$ cat src/rtl/control_sequencer_pkg.sv
// Shared types for the control sequencer: opcode constants, opcode classes,
// FSM states and the pcSource / faultCode encodings.
package control_sequencer_pkg;

  localparam logic [6:0] OPC_LUI     = 7'b0110111;
  localparam logic [6:0] OPC_AUIPC   = 7'b0010111;
  localparam logic [6:0] OPC_JAL     = 7'b1101111;
  localparam logic [6:0] OPC_JALR    = 7'b1100111;
  localparam logic [6:0] OPC_BRANCH  = 7'b1100011;
  localparam logic [6:0] OPC_LOAD    = 7'b0000011;
  localparam logic [6:0] OPC_STORE   = 7'b0100011;
  localparam logic [6:0] OPC_OPIMM   = 7'b0010011;
  localparam logic [6:0] OPC_OP      = 7'b0110011;
  localparam logic [6:0] OPC_MISCMEM = 7'b0001111;
  localparam logic [6:0] OPC_SYSTEM  = 7'b1110011;

  typedef enum logic [3:0] {
    CLS_LUI, CLS_AUIPC, CLS_JAL, CLS_JALR, CLS_BRANCH, CLS_LOAD,
    CLS_STORE, CLS_OPIMM, CLS_OP, CLS_MISCMEM, CLS_SYSTEM, CLS_ILLEGAL
  } opClassType;

  typedef enum logic [2:0] {
    ST_INIT, ST_FETCH, ST_DECODE, ST_EXECUTE, ST_MEMORY, ST_WRITEBACK, ST_HALT
  } seqStateType;

  localparam logic [1:0] PC_PLUS4 = 2'd0;
  localparam logic [1:0] PC_IMM   = 2'd1;
  localparam logic [1:0] PC_JALR  = 2'd2;

  localparam logic [1:0] FAULT_NONE    = 2'd0;
  localparam logic [1:0] FAULT_ILLEGAL = 2'd1;
  localparam logic [1:0] FAULT_BUS     = 2'd2;
  localparam logic [1:0] FAULT_SYSTEM  = 2'd3;

endpackage

$ cat src/rtl/control_sequencer_opcode_classifier.sv
// Combinational opcode classifier: maps instruction[6:0] to an opcode class.
// SYSTEM counts as legal; only unknown encodings clear the legal flag.
module opcode_classifier
  import control_sequencer_pkg::*;
(
  input  logic [6:0] opcode,
  output opClassType opcodeClass,
  output logic       legal
);

  always_comb begin
    opcodeClass = CLS_ILLEGAL;
    legal       = 1'b1;
    case (opcode)
      OPC_LUI:     opcodeClass = CLS_LUI;
      OPC_AUIPC:   opcodeClass = CLS_AUIPC;
      OPC_JAL:     opcodeClass = CLS_JAL;
      OPC_JALR:    opcodeClass = CLS_JALR;
      OPC_BRANCH:  opcodeClass = CLS_BRANCH;
      OPC_LOAD:    opcodeClass = CLS_LOAD;
      OPC_STORE:   opcodeClass = CLS_STORE;
      OPC_OPIMM:   opcodeClass = CLS_OPIMM;
      OPC_OP:      opcodeClass = CLS_OP;
      OPC_MISCMEM: opcodeClass = CLS_MISCMEM;
      OPC_SYSTEM:  opcodeClass = CLS_SYSTEM;
      default: begin
        opcodeClass = CLS_ILLEGAL;
        legal       = 1'b0;
      end
    endcase
  end

endmodule

$ cat src/rtl/control_sequencer.sv
// Multi-cycle core control FSM: fetch/decode/execute/memory/writeback with a
// memReady wait timeout, sticky halt with fault code, and a retired counter.
// Handshake: a memory request (memReadEnable/memWriteEnable) is held every
// cycle until memReady=1 is seen in a FETCH/MEMORY cycle; that cycle completes it.
module control_sequencer
  import control_sequencer_pkg::*;
#(
  parameter int TIMEOUT_CYCLES = 255
)
(
  input  logic        clock,
  input  logic        reset,
  input  logic [6:0]  opcode,
  input  logic        memReady,
  input  logic        branchTaken,
  output logic        instructionLatchEnable,
  output logic        memReadEnable,
  output logic        memWriteEnable,
  output logic        rdWriteEnable,
  output logic        pcWriteEnable,
  output logic [1:0]  pcSource,
  output logic        halted,
  output logic [1:0]  faultCode,
  output logic [31:0] retiredCount,
  output seqStateType stateDebug
);

  seqStateType state;
  opClassType  instrClass;
  opClassType  decodedClass;
  logic        decodedLegal;
  logic        resetReleased;
  logic [31:0] waitCount;
  logic        timeoutHit;
  logic        isMemClass;

  opcode_classifier u_classifier (
    .opcode      (opcode),
    .opcodeClass (decodedClass),
    .legal       (decodedLegal)
  );

  // memReady=1 takes priority: a timeout only fires on a cycle still waiting.
  assign timeoutHit = (TIMEOUT_CYCLES != 0) && !memReady &&
                      (waitCount == 32'(TIMEOUT_CYCLES - 1));
  assign isMemClass = (instrClass == CLS_LOAD) || (instrClass == CLS_STORE);
  assign stateDebug = state;

  always_ff @(posedge clock or posedge reset) begin
    if (reset) begin
      state         <= ST_INIT;
      instrClass    <= CLS_ILLEGAL;
      resetReleased <= 1'b0;
      waitCount     <= 32'd0;
      retiredCount  <= 32'd0;
      faultCode     <= FAULT_NONE;
    end else begin
      case (state)
        // One extra INIT cycle after release so FETCH starts on the second edge.
        ST_INIT: begin
          resetReleased <= 1'b1;
          waitCount     <= 32'd0;
          if (resetReleased) state <= ST_FETCH;
        end
        ST_FETCH, ST_MEMORY: begin
          if (memReady) begin
            waitCount <= 32'd0;
            state     <= (state == ST_FETCH) ? ST_DECODE : ST_WRITEBACK;
          end else if (timeoutHit) begin
            faultCode <= FAULT_BUS;
            state     <= ST_HALT;
          end else begin
            waitCount <= waitCount + 32'd1;
          end
        end
        ST_DECODE: begin
          instrClass <= decodedClass;
          if (!decodedLegal) begin
            faultCode <= FAULT_ILLEGAL;
            state     <= ST_HALT;
          end else if (decodedClass == CLS_SYSTEM) begin
            faultCode <= FAULT_SYSTEM;
            state     <= ST_HALT;
          end else begin
            state <= ST_EXECUTE;
          end
        end
        ST_EXECUTE: begin
          waitCount <= 32'd0;
          state     <= isMemClass ? ST_MEMORY : ST_WRITEBACK;
        end
        ST_WRITEBACK: begin
          retiredCount <= retiredCount + 32'd1;
          waitCount    <= 32'd0;
          state        <= ST_FETCH;
        end
        ST_HALT: state <= ST_HALT;
        default: state <= ST_HALT;
      endcase
    end
  end

  always_comb begin
    instructionLatchEnable = 1'b0;
    memReadEnable          = 1'b0;
    memWriteEnable         = 1'b0;
    rdWriteEnable          = 1'b0;
    pcWriteEnable          = 1'b0;
    pcSource               = PC_PLUS4;
    halted                 = (state == ST_HALT);
    case (state)
      ST_FETCH: begin
        memReadEnable          = 1'b1;
        instructionLatchEnable = memReady;
      end
      ST_MEMORY: begin
        memReadEnable  = (instrClass == CLS_LOAD);
        memWriteEnable = (instrClass == CLS_STORE);
      end
      ST_WRITEBACK: begin
        pcWriteEnable = 1'b1;
        rdWriteEnable = !((instrClass == CLS_BRANCH) || (instrClass == CLS_STORE) ||
                          (instrClass == CLS_MISCMEM));
        if ((instrClass == CLS_JAL) || ((instrClass == CLS_BRANCH) && branchTaken))
          pcSource = PC_IMM;
        else if (instrClass == CLS_JALR)
          pcSource = PC_JALR;
      end
      default: ;
    endcase
  end

endmodule

$ cat config.mk
export PLATFORM = asap7
export DESIGN_NAME = control_sequencer
export DESIGN_NICKNAME = d
export VERILOG_FILES = /design/src/rtl/control_sequencer_pkg.sv /design/src/rtl/control_sequencer_opcode_classifier.sv /design/src/rtl/control_sequencer.sv
export SDC_FILE = /design/constraint.sdc
export NUM_CORES = 1
export LEC_CHECK = 0
export BUFFER_PORTS_ARGS = -buffer_cell BUFx4_ASAP7_75t_R
export CAP_MARGIN = 40
export CORE_MARGIN = 1.5
export CORE_UTILIZATION = 30
export CORNER = BC
export DETAILED_ROUTE_END_ITERATION = 6
export PLACE_DENSITY = 0.5
export SLEW_MARGIN = 20
export SYNTH_ARGS = -nofsm -noshare
export SYNTH_HDL_FRONTEND = slang
export SYNTH_HIERARCHICAL = 1
export SYNTH_MINIMUM_KEEP_SIZE = 0
export SYNTH_SLANG_ARGS = --single-unit
$ cat constraint.sdc
# times in ps, capacitances in fF
create_clock -name clock -period 467 [get_ports clock]
set_input_delay 23.35 -clock clock [delete_from_list [all_inputs] [get_ports clock]]
set_output_delay 23.35 -clock clock [all_outputs]
set_load 10 [all_outputs]
Word level (Yosys, flattened, before mapping)
Index checks and enable logic that the tools add are counted.

Add/subtract/negate cells: 2. Equal/unequal tests: 31. Muxes and demuxes: 26. Reductions and logical operators: 17.

Operators with widths (number): 32-bit by 1-bit adder with 32-bit output, second input constant (2); 32-bit two-way mux (2); 32-bit case mux with 2 select lines (1); 4-bit case mux with 11 select lines (1); 32-bit by 8-bit == test with 1-bit output, second input constant (1); 7-bit == test, second input constant (4); 7-bit by 6-bit == test with 1-bit output, second input constant (3); 3-bit two-way mux (6); 3-bit case mux with 5 select lines (1); 7-bit by 5-bit == test with 1-bit output, second input constant (2); 2-bit two-way mux (7); 4-bit by 3-bit == test with 1-bit output, second input constant (3); 11-bit OR reduction (1); 3-bit == test, second input constant (3); 3-bit inequality test, second input constant (3); 4-bit by 2-bit == test with 1-bit output, second input constant (2); 4-bit == test, second input constant (2); 7-bit by 2-bit == test with 1-bit output, second input constant (1); 7-bit by 4-bit == test with 1-bit output, second input constant (1); 3-bit by 2-bit == test with 1-bit output, second input constant (2); 1-bit two-way mux (6); 2-bit inequality test, second input constant (3); 1-bit logical OR (4); 2-bit case mux with 2 select lines (1); other kinds (10) (14).

Bits of input ports: 11. Output and inout bits: 45. Word-level logic and storage cells: 82. Flip-flop bits (word level): 74.

Depth between registers and ports, before layout
Gate-level depths: netlist (run 1).

Depth in word-level cells: 6. Mapped depth: 11. Depth with buffers taken out: 10.

By module
Netlist (run 1), hierarchy kept.

Modules (own cells, without submodules): control_sequencer (instances 1, sequential area each 28.052 um^2, area an instance 66.704 um^2, cells an instance 475); opcode_classifier (instances 1, sequential area each 0.000 um^2, area an instance 3.587 um^2, cells an instance 37).

Worst setup path before layout (run 1)
No wires, ideal clock.

Path kind: reg2reg. From: reg waitCount[3]. To: reg waitCount[25]. Clock period less this slack: 255.1 ps. Path slack: 211.9 ps. Arrival: 239.6 ps. Required time: 451.5 ps. Stages on the path, launching flop included: 8. Path buffers: 1. Cell sequence: DFFASRHQNx1 > OR4x2 > OR4x1 > BUFx6f > OR4x1 > OR4x1 > OR3x1 > OAI21x1.

Cells in the longest elaborated chain, start to end: 4. Elaborated cells on any way between the ends: 8. Classes of those cells: add/sub: 1; eq/ne: 2; mux: 3; reduce/logical: 2.

Ends and longest elaborated chain: start, declared (line control_sequencer.sv:33) `logic [31:0] waitCount;`; start signal, assigned (line control_sequencer.sv:73) `waitCount <= waitCount + 32'd1;`; 32-bit by 1-bit adder with 32-bit output / 32-bit by 8-bit == test with 1-bit output (equally long branches) (line control_sequencer.sv:73, control_sequencer.sv:45); 32-bit two-way mux / 1-bit logical AND (equally long branches) (line control_sequencer.sv:69, control_sequencer.sv:44); 32-bit two-way mux / 3-bit inequality test (equally long branches); 32-bit case mux with 2 select lines / 2-bit AND reduction (equally long branches).

Several ways; a longest one is shown, not always the timed one. The select of a mux whose other input is x is not followed. A chain may end at the register's enable or synchronous reset.

Worst setup path after layout (run 1)
From: reg state[1], in the netlist stateDebug[1]. To: reg waitCount[28].

Cells in the longest elaborated chain, start to end: 4. Elaborated cells on any way between the ends: 11. Classes of those cells: eq/ne: 5; mux: 1; reduce/logical: 5.

Ends and longest elaborated chain: start, declared (line control_sequencer.sv:28) `seqStateType state;`; start signal, assigned (line control_sequencer.sv:68) `state <= (state == ST_FETCH) ? ST_DECODE : ST_WRITEBACK;`; start signal, assigned (line control_sequencer.sv:90) `state <= isMemClass ? ST_MEMORY : ST_WRITEBACK;`; 3-bit by 1-bit == test with 1-bit output, or another cell as far along (line control_sequencer.sv:58) `case (state)`; 2-bit OR reduction / 3-bit OR reduction (equally long branches); 3-bit inequality test (no line) / 2-bit nonzero test (equally long branches); 2-bit AND reduction (no line).

Several ways; a longest one is shown, not always the timed one.

==> results of run 1 <==
report_power, final:
part,internal (mW),switching (mW)
sequential,0.182,0.0327
combinational,0.0637,0.0759
clock,0.0793,0.0894
sequential cells by signal, indices dropped and copies added, names as in the netlist:
name and count:
retiredCount 32, waitCount 32, instrClass 4, stateDebug 3, faultCode 2, resetReleased 1
critical path, stage by stage, from the launching register on:
cell and delay (ps):
DFFASRHQNx1 78, INVx1 56, OR5x1 40, OR4x2 41, NAND2x1 68, NOR2x1 27, OA31x2 22
logic make-up (layout without fill, tap and decap cells):
group | count (synthesis) | count (layout) | synth area share, %
AOI/OAI and AO/OA | 104 | 104 | 17.2
xor gates and xnor gates | 32 | 32 | 7.30
buffers and inverters | 99 | 147 | 8.19
DFF | 74 | 74 | 39.9
other | 1 | 74 | 0.0622
and+or+nand+nor | 202 | 202 | 27.4
through the flow:
step	worst slack (ps)	power (mW)
final	121	0.523
after global routing	111	0.541
after CTS	125	0.528
after detailed placement	128	0.359
after global placement	131	0.357
after floorplan	212	0.338
worst max-delay path by stage:
| stage | end |
|---|---|
| detailed placement | waitCount[28]$_DFFE_PP0P_ |
| finish | waitCount[28]$_DFFE_PP0P_ |
| global route | waitCount[28]$_DFFE_PP0P_ |
| CTS | waitCount[28]$_DFFE_PP0P_ |
| global placement | waitCount[28]$_DFFE_PP0P_ |
| floorplan | waitCount[25]$_DFFE_PP0P_ |
timing repair:
action / in CTS / in global routing
endpoints found under the setup margin: 0 / 0
setup buffers: 0 / 0
endpoints found under the hold margin: 13 / 0
hold buffers: 2 / 0
Yosys cell counts (all sizes together):
cell	number	area, µm²
AND2	14	1.22
OA21	19	1.94
AND4	11	1.12
OR2	22	1.92
AO32	6	0.700
OA211	5	0.583
OAI21	22	2.57
AO221	8	1.17
OAI22	1	0.146
DFFASRHQN	74	28.1
AOI211	1	0.175
NOR2	25	2.19
OR3	38	3.32
BUF	27	2.58
AOI21	7	0.816
XOR2	1	0.160
AOI22	1	0.146
OA31	6	1.31
AND3	20	1.75
INV	72	3.18
AND5	3	0.350
OR4	28	2.89
NAND2	20	1.75
TIEHI	1	0.0437
AO21	27	2.38
XNOR2	31	4.97
NAND3	1	0.160
OR5	15	1.75
OA33	1	0.146
NOR3	5	0.802
metal layers:
metal / part of all wire [%] / up-vias / wire length (µm)
M7: 0 / - / 0
M6: 0 / 0 / 0
M5: 2.8 / 0 / 43
M4: 6.0 / 44 / 92
M3: 49 / 227 / 752
M2: 42 / 2956 / 645
M1: - / 1942 / -
layout make-up:
type	instances	area (µm²)
Fill cell	1113	149
Multi-Input combinational cell	338	36.4
Sequential cell	74	28.1
Timing Repair Buffer	59	6.17
Tap cell	112	3.27
Tie cell	74	3.24
Inverter	72	3.19
Clock buffer	13	1.47
Clock inverter	3	0.248
==> reports/metrics.cfg, run 1 <==
[synthesis]
yosys_warnings=33
yosysUniqueCellTypes=35
avgSynthCellArea_um2=0.137
syn_inst=512
ys_seq_elements=74
syn-cell-area_um2=70.3
yosysSeqAreaShare_pct=39.9

[final_layout]
drive_gt1_share_pct=28.4
fin_area_um2=82.1
nets=639
final_cells=745
utilization_pct=35.5
layout_common_cells=74 x DFFASRHQNx1, 74 x TIEHIx1, 69 x INVx1
areaGrowthSynthToFinish_pct=16.8
antennaDiodeCount=0

[sta]
setup_viol=0
finClkSkew_ps=4.31
period_needed_ps=346
relSlewSlack_pct=49.9
holdWs_ps=7.45
rsz0062_at_grt=false
min_period_over_period_pct=74.1
timing.fmax_ghz=2.89
tightest_slew_ps=160
slew_violations=0
fin_setup_tns_ps=0
hold_viol=0

[route]
vias=5169
drt-initial-drc-count=118
wl_um=1530
post_drt_wl_per_cell_um=2.06
vias_per_cell=6.94
first_pass_iters=4
drc=0
ant_nets=0

[place]
dpl-instance-area_um2=80.2
hpwl_um=1120
placed_cells=727
port_buffers=55
gp_congestion=0.538

[die]
io_pins=56
rows=56
core_area_um2=231
die_y_um=18.3
start_util_pct=30.4
dieArea_um2=335
die_w_um=18.3

[clock_network]
clkTransAtPathRegs_ps=18
cts_resized=0
cts_root_buffer=BUFx4
clockBufferDepth=2
cts_tree=done
cts_sinks=74
clk_latency_ps=49
cts_buffers=9
htree_levels=3

[global_route]
grt.total_usage_pct=5.54
grt.m3_usage_pct=10.9
busiest_layer=M2
grt_start_max_net_pins=40
globalRouteOverflowTotal=0
grt_pass1_wl_um=2430
use_m4_pct=1.61
grt_use_m2_pct=12.8
grt_pass1_vias=4714

[critical_path]
critPathLaunch=stateDebug[1]$_DFFE_PP0P_
rrSetupSlack_ps=121
start_kind=flop
worstPathMaxFanout=18
r2r_cells=6
critPathCaptureType=flop
crit_required_ps=511
critPathArrivalTime_ps=391
crit_type=reg2reg
timing.rr.start=stateDebug[1]$_DFFE_PP0P_
r2r_end=waitCount[28]$_DFFE_PP0P_

[power_and_ir_drop]
ir_drop_mv=1.46
p_leak_nw=43.2
power_per_cell_area_nw_per_um2=6370

[hold_path]
min_path_type=in2reg
hold_end=instrClass[2]$_DFFE_PP0P_
min_from=opcode[1]
holdPathStages=3

[run_status]
status=finished, final reports clean

[job]
cap_violations=0

(Power assumes the default switching activity.)
==> run 2: changes to the inputs <==
--- a/config.mk
+++ b/config.mk
@@ -11,7 +11,7 @@
 export CORE_UTILIZATION = 30
 export CORNER = BC
 export DETAILED_ROUTE_END_ITERATION = 6
-export PLACE_DENSITY = 0.5
+export PLACE_DENSITY = 0.52
 export SLEW_MARGIN = 20
 export SYNTH_ARGS = -nofsm -noshare
 export SYNTH_HDL_FRONTEND = slang
==> constraint.sdc (replaced) <==
# times in ps, capacitances in fF
create_clock -name clock -period 300 [get_ports clock]
set_input_delay 15 -clock clock [delete_from_list [all_inputs] [get_ports clock]]
set_output_delay 15 -clock clock [all_outputs]
set_load 10 [all_outputs]
==> reports/metrics.cfg, run 2 (synthesis gave the netlist of run 1 again) <==
[power_and_ir_drop]
switching_share_pct=38.9  ; was 37.9%
ir_drop_mv=3.43  ; was 1.46 mV
p_leak_nw=45.1  ; was 43.2 nW
clkPwrFrac_pct=31.8  ; was 32.2%
power_switching_mw=0.316  ; was 0.198 mW
p_comb_share_pct=27.8  ; was 26.7%
internal_power_mw=0.497  ; was 0.325 mW
p_total_mw=0.813  ; was 0.523 mW
seqPwrFrac_pct=40.4  ; was 41.1%
power_per_cell_area_nw_per_um2=9780  ; was 6370 nW/µm²

[route]
drc=0  ; unchanged
wl_um=1540  ; was 1530 µm
post_drt_wl_per_cell_um=2.03  ; was 2.06 µm
vias=5215  ; was 5169
vias_per_cell=6.87  ; was 6.94
drt-initial-drc-count=97  ; was 118
first_pass_iters=4  ; unchanged
ant_nets=0  ; unchanged

[sta]
timing.fmax_ghz=3.66  ; was 2.89 GHz
fin_setup_tns_ps=0  ; unchanged
hold_viol=0  ; unchanged
relSlewSlack_pct=48.7  ; was 49.9%
tightest_slew_ps=164  ; was 160 ps
finClkSkew_ps=3.54  ; was 4.31 ps
setup_viol=0  ; unchanged
period_needed_ps=273  ; was 346 ps
slew_violations=0  ; unchanged
min_period_over_period_pct=91.0  ; was 74.1%
rsz0062_at_grt=false  ; unchanged

[clock_network]
cts_buffers=9  ; unchanged
cts_root_buffer=BUFx4  ; unchanged
cts_resized=0  ; unchanged
cts_tree=done  ; unchanged
htree_levels=3  ; unchanged
cts_sinks=74  ; unchanged
clockBufferDepth=2  ; unchanged
clk_latency_ps=49  ; about the same
clkTransAtPathRegs_ps=20  ; was 18 ps

[run_status]
status=finished, final reports clean  ; unchanged

[critical_path]
crit_chain=OR4x1 > OR5x1 > OR4x2 > AND2x2 > AO21x1 > OA31x2  ; was INVx1 > OR5x1 > OR4x2 > NAND2x1 > NOR2x1 > OA31x2
worstPathMaxFanout=22  ; was 18
crit_required_ps=345  ; was 511 ps
crit_type=reg2reg  ; unchanged
worst-path-buf-inv=0  ; was 1
max_stage_delay_ps=62  ; was 78 ps
critPathSlowestCell=DFFASRHQNx1  ; unchanged
critPathCaptureType=flop  ; unchanged
start_kind=flop  ; unchanged
path_delay_family=simple AND/OR/NAND/NOR gates  ; unchanged
critPathArrivalTime_ps=318  ; was 391 ps

[place]
hpwl_um=1160  ; was 1120 µm
port_buffers=55  ; unchanged
gp_congestion=0.534  ; was 0.538

[final_layout]
layout_common_cells=74 x DFFASRHQNx1, 74 x TIEHIx1, 69 x INVx1  ; unchanged
largest_registers=retiredCount (32), waitCount (32), instrClass (4)  ; unchanged
antennaDiodeCount=0  ; unchanged
multi_input_area_um2=36.4  ; unchanged
drive_gt1_share_pct=30.0  ; was 28.4%
areaGrowthSynthToFinish_pct=18.3  ; was 16.8%
seqCellArea_um2=28.1  ; unchanged
nets=653  ; was 639
fill_cells=1137  ; was 1113

[die]
io_pins=56  ; unchanged
core_area_um2=231  ; unchanged
die_w_um=18.3  ; unchanged
die_y_um=18.3  ; unchanged
start_util_pct=30.4  ; unchanged
dieArea_um2=335  ; unchanged
rows=56  ; unchanged

[global_route]
grt_pass1_vias=4769  ; was 4714
grt.total_usage_pct=5.55  ; was 5.54%
grt_pass1_wl_um=2460  ; was 2430 µm
grt_start_max_net_pins=47  ; was 40
globalRouteOverflowTotal=0  ; unchanged

[hold_path]
min_path_type=in2async  ; was in2reg

[job]
cap_violations=0  ; unchanged

## run 2: layout make-up
class / instances / area share, %
tap: 112 / 3.93
multi-input combinational: 338 / 43.8
inverter: 72 / 3.84
clock inverter: 5 / 0.543
tie: 74 / 3.89
timing repair buffer: 73 / 8.73
clock buffer: 11 / 1.53
sequential: 74 / 33.7
## run 2: metrics by stage
step / setup slack (ps) / hold slack [ps] / instances / util, % / cell area [µm²]
floorplan: 44.9 / 27.6 / 585 / - / 73.5
global placement: 36.7 / 41.0 / 740 / 35.2 / 81.2
detailed placement: 33.2 / 40.8 / 740 / 35.2 / 81.2
CTS: 30.0 / 6.01 / 759 / 36.0 / 83.2
global route: 21.9 / 6.31 / 759 / 36.0 / 83.2
finish: 27.1 / 3.55 / 759 / 36.0 / 83.2
## run 2: what timing repair did
item | in CTS | in global routing
setup buffers | 0 | 0
hold endpoints to repair | 2 | 0
hold buffers | 3 | 0
## run 2: per-layer routing
metal	vias to the layer above	track usage, %	routed length (µm)	part of all wire, %
M1	1970	-	-	-
M2	3010	12.7	651	42
M3	201	11.2	769	50
M4	34	1.67	84	5.5
M5	0	1.53	35	2.3
M6	0	0	0	0
M7	-	0	0	0
## run 2: power groups by stage
stage | sequential (mW) | combinational [mW] | clock [mW]
floorplan | 0.323 | 0.204 | 0
detailed placement | 0.336 | 0.226 | 0
finish | 0.329 | 0.226 | 0.258
global route | 0.332 | 0.235 | 0.275
global placement | 0.336 | 0.224 | 0
CTS | 0.329 | 0.227 | 0.264
## run 2: path summary, 6_finish.rpt
kind | start | endpoint | slack [ps] | cells past startpoint
max | waitCount[5]$_DFFE_PP0P_ | waitCount[28]$_DFFE_PP0P_ | 27 | 6
min | reset | retiredCount[2]$_DFFE_PP0P_ | 4 | 2
max reg2reg | waitCount[5]$_DFFE_PP0P_ | waitCount[28]$_DFFE_PP0P_ | 27 | 6
min reg2reg | faultCode[0]$_DFFE_PP0P_ | faultCode[0]$_DFFE_PP0P_ | 41 | 1
max in group asynchronous | reset | waitCount[8]$_DFFE_PP0P_ | 218 | 3
min in group clock | opcode[0] | instrClass[1]$_DFFE_PP1P_ | 10 | 4
==> run 3: changes to the inputs <==
--- a/config.mk
+++ b/config.mk
@@ -11,6 +11,7 @@
 export CORE_UTILIZATION = 30
 export CORNER = BC
 export DETAILED_ROUTE_END_ITERATION = 6
+export GPL_TIMING_DRIVEN = 0
 export PLACE_DENSITY = 0.52
 export SLEW_MARGIN = 20
 export SYNTH_ARGS = -nofsm -noshare
==> reports/metrics.cfg, run 3 (synthesis gave the netlist of run 1 again) <==
[run_status]
status=finished, final reports clean  ; unchanged

[die]
start_util_pct=30.4  ; unchanged
die_y_um=18.3  ; unchanged
dieArea_um2=335  ; unchanged
core_area_um2=231  ; unchanged
io_pins=56  ; unchanged
die_w_um=18.3  ; unchanged
rows=56  ; unchanged

[power_and_ir_drop]
power_per_cell_area_nw_per_um2=9380  ; was 9780 nW/µm²
p_comb_share_pct=31.5  ; was 27.8%
internal_power_mw=0.481  ; was 0.497 mW
switching_share_pct=39.2  ; was 38.9%
clkPwrFrac_pct=28.1  ; was 31.8%
ir_drop_mv=2.32  ; was 3.43 mV
power_switching_mw=0.310  ; was 0.316 mW
seqPwrFrac_pct=40.4  ; about the same
p_leak_nw=46.3  ; was 45.1 nW

[critical_path]
crit_chain=OR4x1 > OR5x1 > OR4x2 > NAND2x1 > BUFx6f > NOR2x1 > OA31x2  ; was OR4x1 > OR5x1 > OR4x2 > AND2x2 > AO21x1 > OA31x2
critPathSlowestCell=DFFASRHQNx1  ; unchanged
worst-path-buf-inv=1  ; was 0
start_kind=flop  ; unchanged
worstPathMaxFanout=10  ; was 22
crit_required_ps=344  ; was 345 ps
critPathArrivalTime_ps=334  ; was 318 ps
path_depth=7  ; was 6
path_delay_family=simple AND/OR/NAND/NOR gates  ; unchanged
crit_type=reg2reg  ; unchanged
max_stage_delay_ps=59  ; was 62 ps
critPathCaptureType=flop  ; unchanged
r2r_cells=7  ; was 6

[clock_network]
clockBufferDepth=2  ; unchanged
htree_levels=3  ; unchanged
clk_latency_ps=49  ; about the same
cts_buffers=9  ; unchanged
postCtsSetupBuffers=0  ; unchanged
cts_root_buffer=BUFx4  ; unchanged
cts_sinks=74  ; unchanged
cts_tree=done  ; unchanged
clkTransAtPathRegs_ps=19  ; was 20 ps

[sta]
tightest_slew_ps=81.4  ; was 164 ps
slew_violations=0  ; unchanged
rsz0062_at_grt=false  ; unchanged
hold_viol=0  ; unchanged
period_needed_ps=290  ; was 273 ps
setup_viol=0  ; unchanged
timing.fmax_ghz=3.45  ; was 3.66 GHz
min_period_over_period_pct=96.5  ; was 91.0%
finClkSkew_ps=3.95  ; was 3.54 ps
relSlewSlack_pct=74.6  ; was 48.7%
finalWorstSetupSlack_ps=10.5  ; was 27.1 ps
fin_setup_tns_ps=0  ; unchanged

[route]
vias=5285  ; was 5215
ant_nets=0  ; unchanged
wl_um=1570  ; was 1540 µm
post_drt_wl_per_cell_um=2.04  ; was 2.03 µm
drc=0  ; unchanged
first_pass_iters=4  ; unchanged
drt-initial-drc-count=134  ; was 97
vias_per_cell=6.86  ; was 6.87

[final_layout]
drive_gt1_share_pct=31.2  ; was 30.0%
multi_input_area_um2=36.4  ; unchanged
seqCellArea_um2=28.1  ; unchanged
nets=665  ; was 653
antennaDiodeCount=0  ; unchanged
largest_registers=retiredCount (32), waitCount (32), instrClass (4)  ; unchanged
fill_cells=1162  ; was 1137
areaGrowthSynthToFinish_pct=20.0  ; was 18.3%
layout_common_cells=74 x DFFASRHQNx1, 74 x TIEHIx1, 69 x INVx1  ; unchanged

[job]
cap_violations=0  ; unchanged

[global_route]
globalRouteOverflowTotal=0  ; unchanged
grt_start_max_net_pins=32  ; was 47
grt.total_usage_pct=5.68  ; was 5.55%
grt_pass1_wl_um=2500  ; was 2460 µm
grt_pass1_vias=4889  ; was 4769

[hold_path]
min_path_type=in2async  ; unchanged

[place]
pre_cts_ws_ps=21.8  ; was 33.2 ps
port_buffers=51  ; was 55
hpwl_um=1170  ; was 1160 µm
gp_congestion=0.535  ; was 0.534

run 3: changes by cell type in the layout (fill, tap and decap cells not counted), sizes merged:
cell | previous run | this run
BUF | 84 | 95
run 3: layout make-up:
| cell class | count | share of cell area, % |
|---|---|---|
| Buffer | 27 | 3.06 |
| Sequential cell | 74 | 33.3 |
| Multi-Input combinational cell | 338 | 43.2 |
| Tap cell | 112 | 3.87 |
| Tie cell | 74 | 3.84 |
| Timing Repair Buffer | 58 | 7.36 |
| Clock buffer | 10 | 1.18 |
| Clock inverter | 5 | 0.449 |
| Inverter | 72 | 3.79 |
run 3: per-stage QoR:
step	util (%)	instances	instance area (µm²)	power, mW	hold slack (ps)
after floorplan	-	585	73.5	0.526	27.6
after CTS	36.5	770	84.3	0.798	6.33
after global placement	35.5	748	82.0	0.570	40.4
after global routing	36.5	770	84.3	0.821	7.04
final	36.5	770	84.3	0.791	7.86
after detailed placement	35.8	750	82.6	0.576	37.2
run 3: final timing paths:
check	start	end	slack (ps)
max	waitCount[4]$_DFFE_PP0P_	waitCount[28]$_DFFE_PP0P_	10
min	reset	retiredCount[11]$_DFFE_PP0P_	8
max reg2reg	waitCount[4]$_DFFE_PP0P_	waitCount[28]$_DFFE_PP0P_	10
min reg2reg	resetReleased$_DFFE_PP0P_	resetReleased$_DFFE_PP0P_	41
max in group asynchronous	reset	instrClass[0]$_DFFE_PP1P_	224
min in group clock	memReady	stateDebug[2]$_DFFE_PP0P_	10
run 3: worst min-delay path: cells and delay by family:
kind	cells	cell delay, ps
buf+inv	4	66
run 3: layer usage:
metal	vias up	GRT usage, %	wire length, µm
M1	1993	-	-
M6	0	0	0
M4	38	1.55	108
M3	258	11.3	774
M7	-	0	0
M5	0	1.75	35
M2	2996	13.1	649
run 3: power by group through the flow:
stage	clock network, mW	logic (mW)	registers (mW)
floorplan	0	0.204	0.323
global placement	0	0.243	0.327
detailed placement	0	0.249	0.327
CTS	0.228	0.250	0.320
global route	0.239	0.260	0.323
finish	0.222	0.249	0.320
run 3: repair_timing:
item	in CTS	in global routing
resized for setup	0	0
hold buffers	5	0
endpoints found under the hold margin	19	0
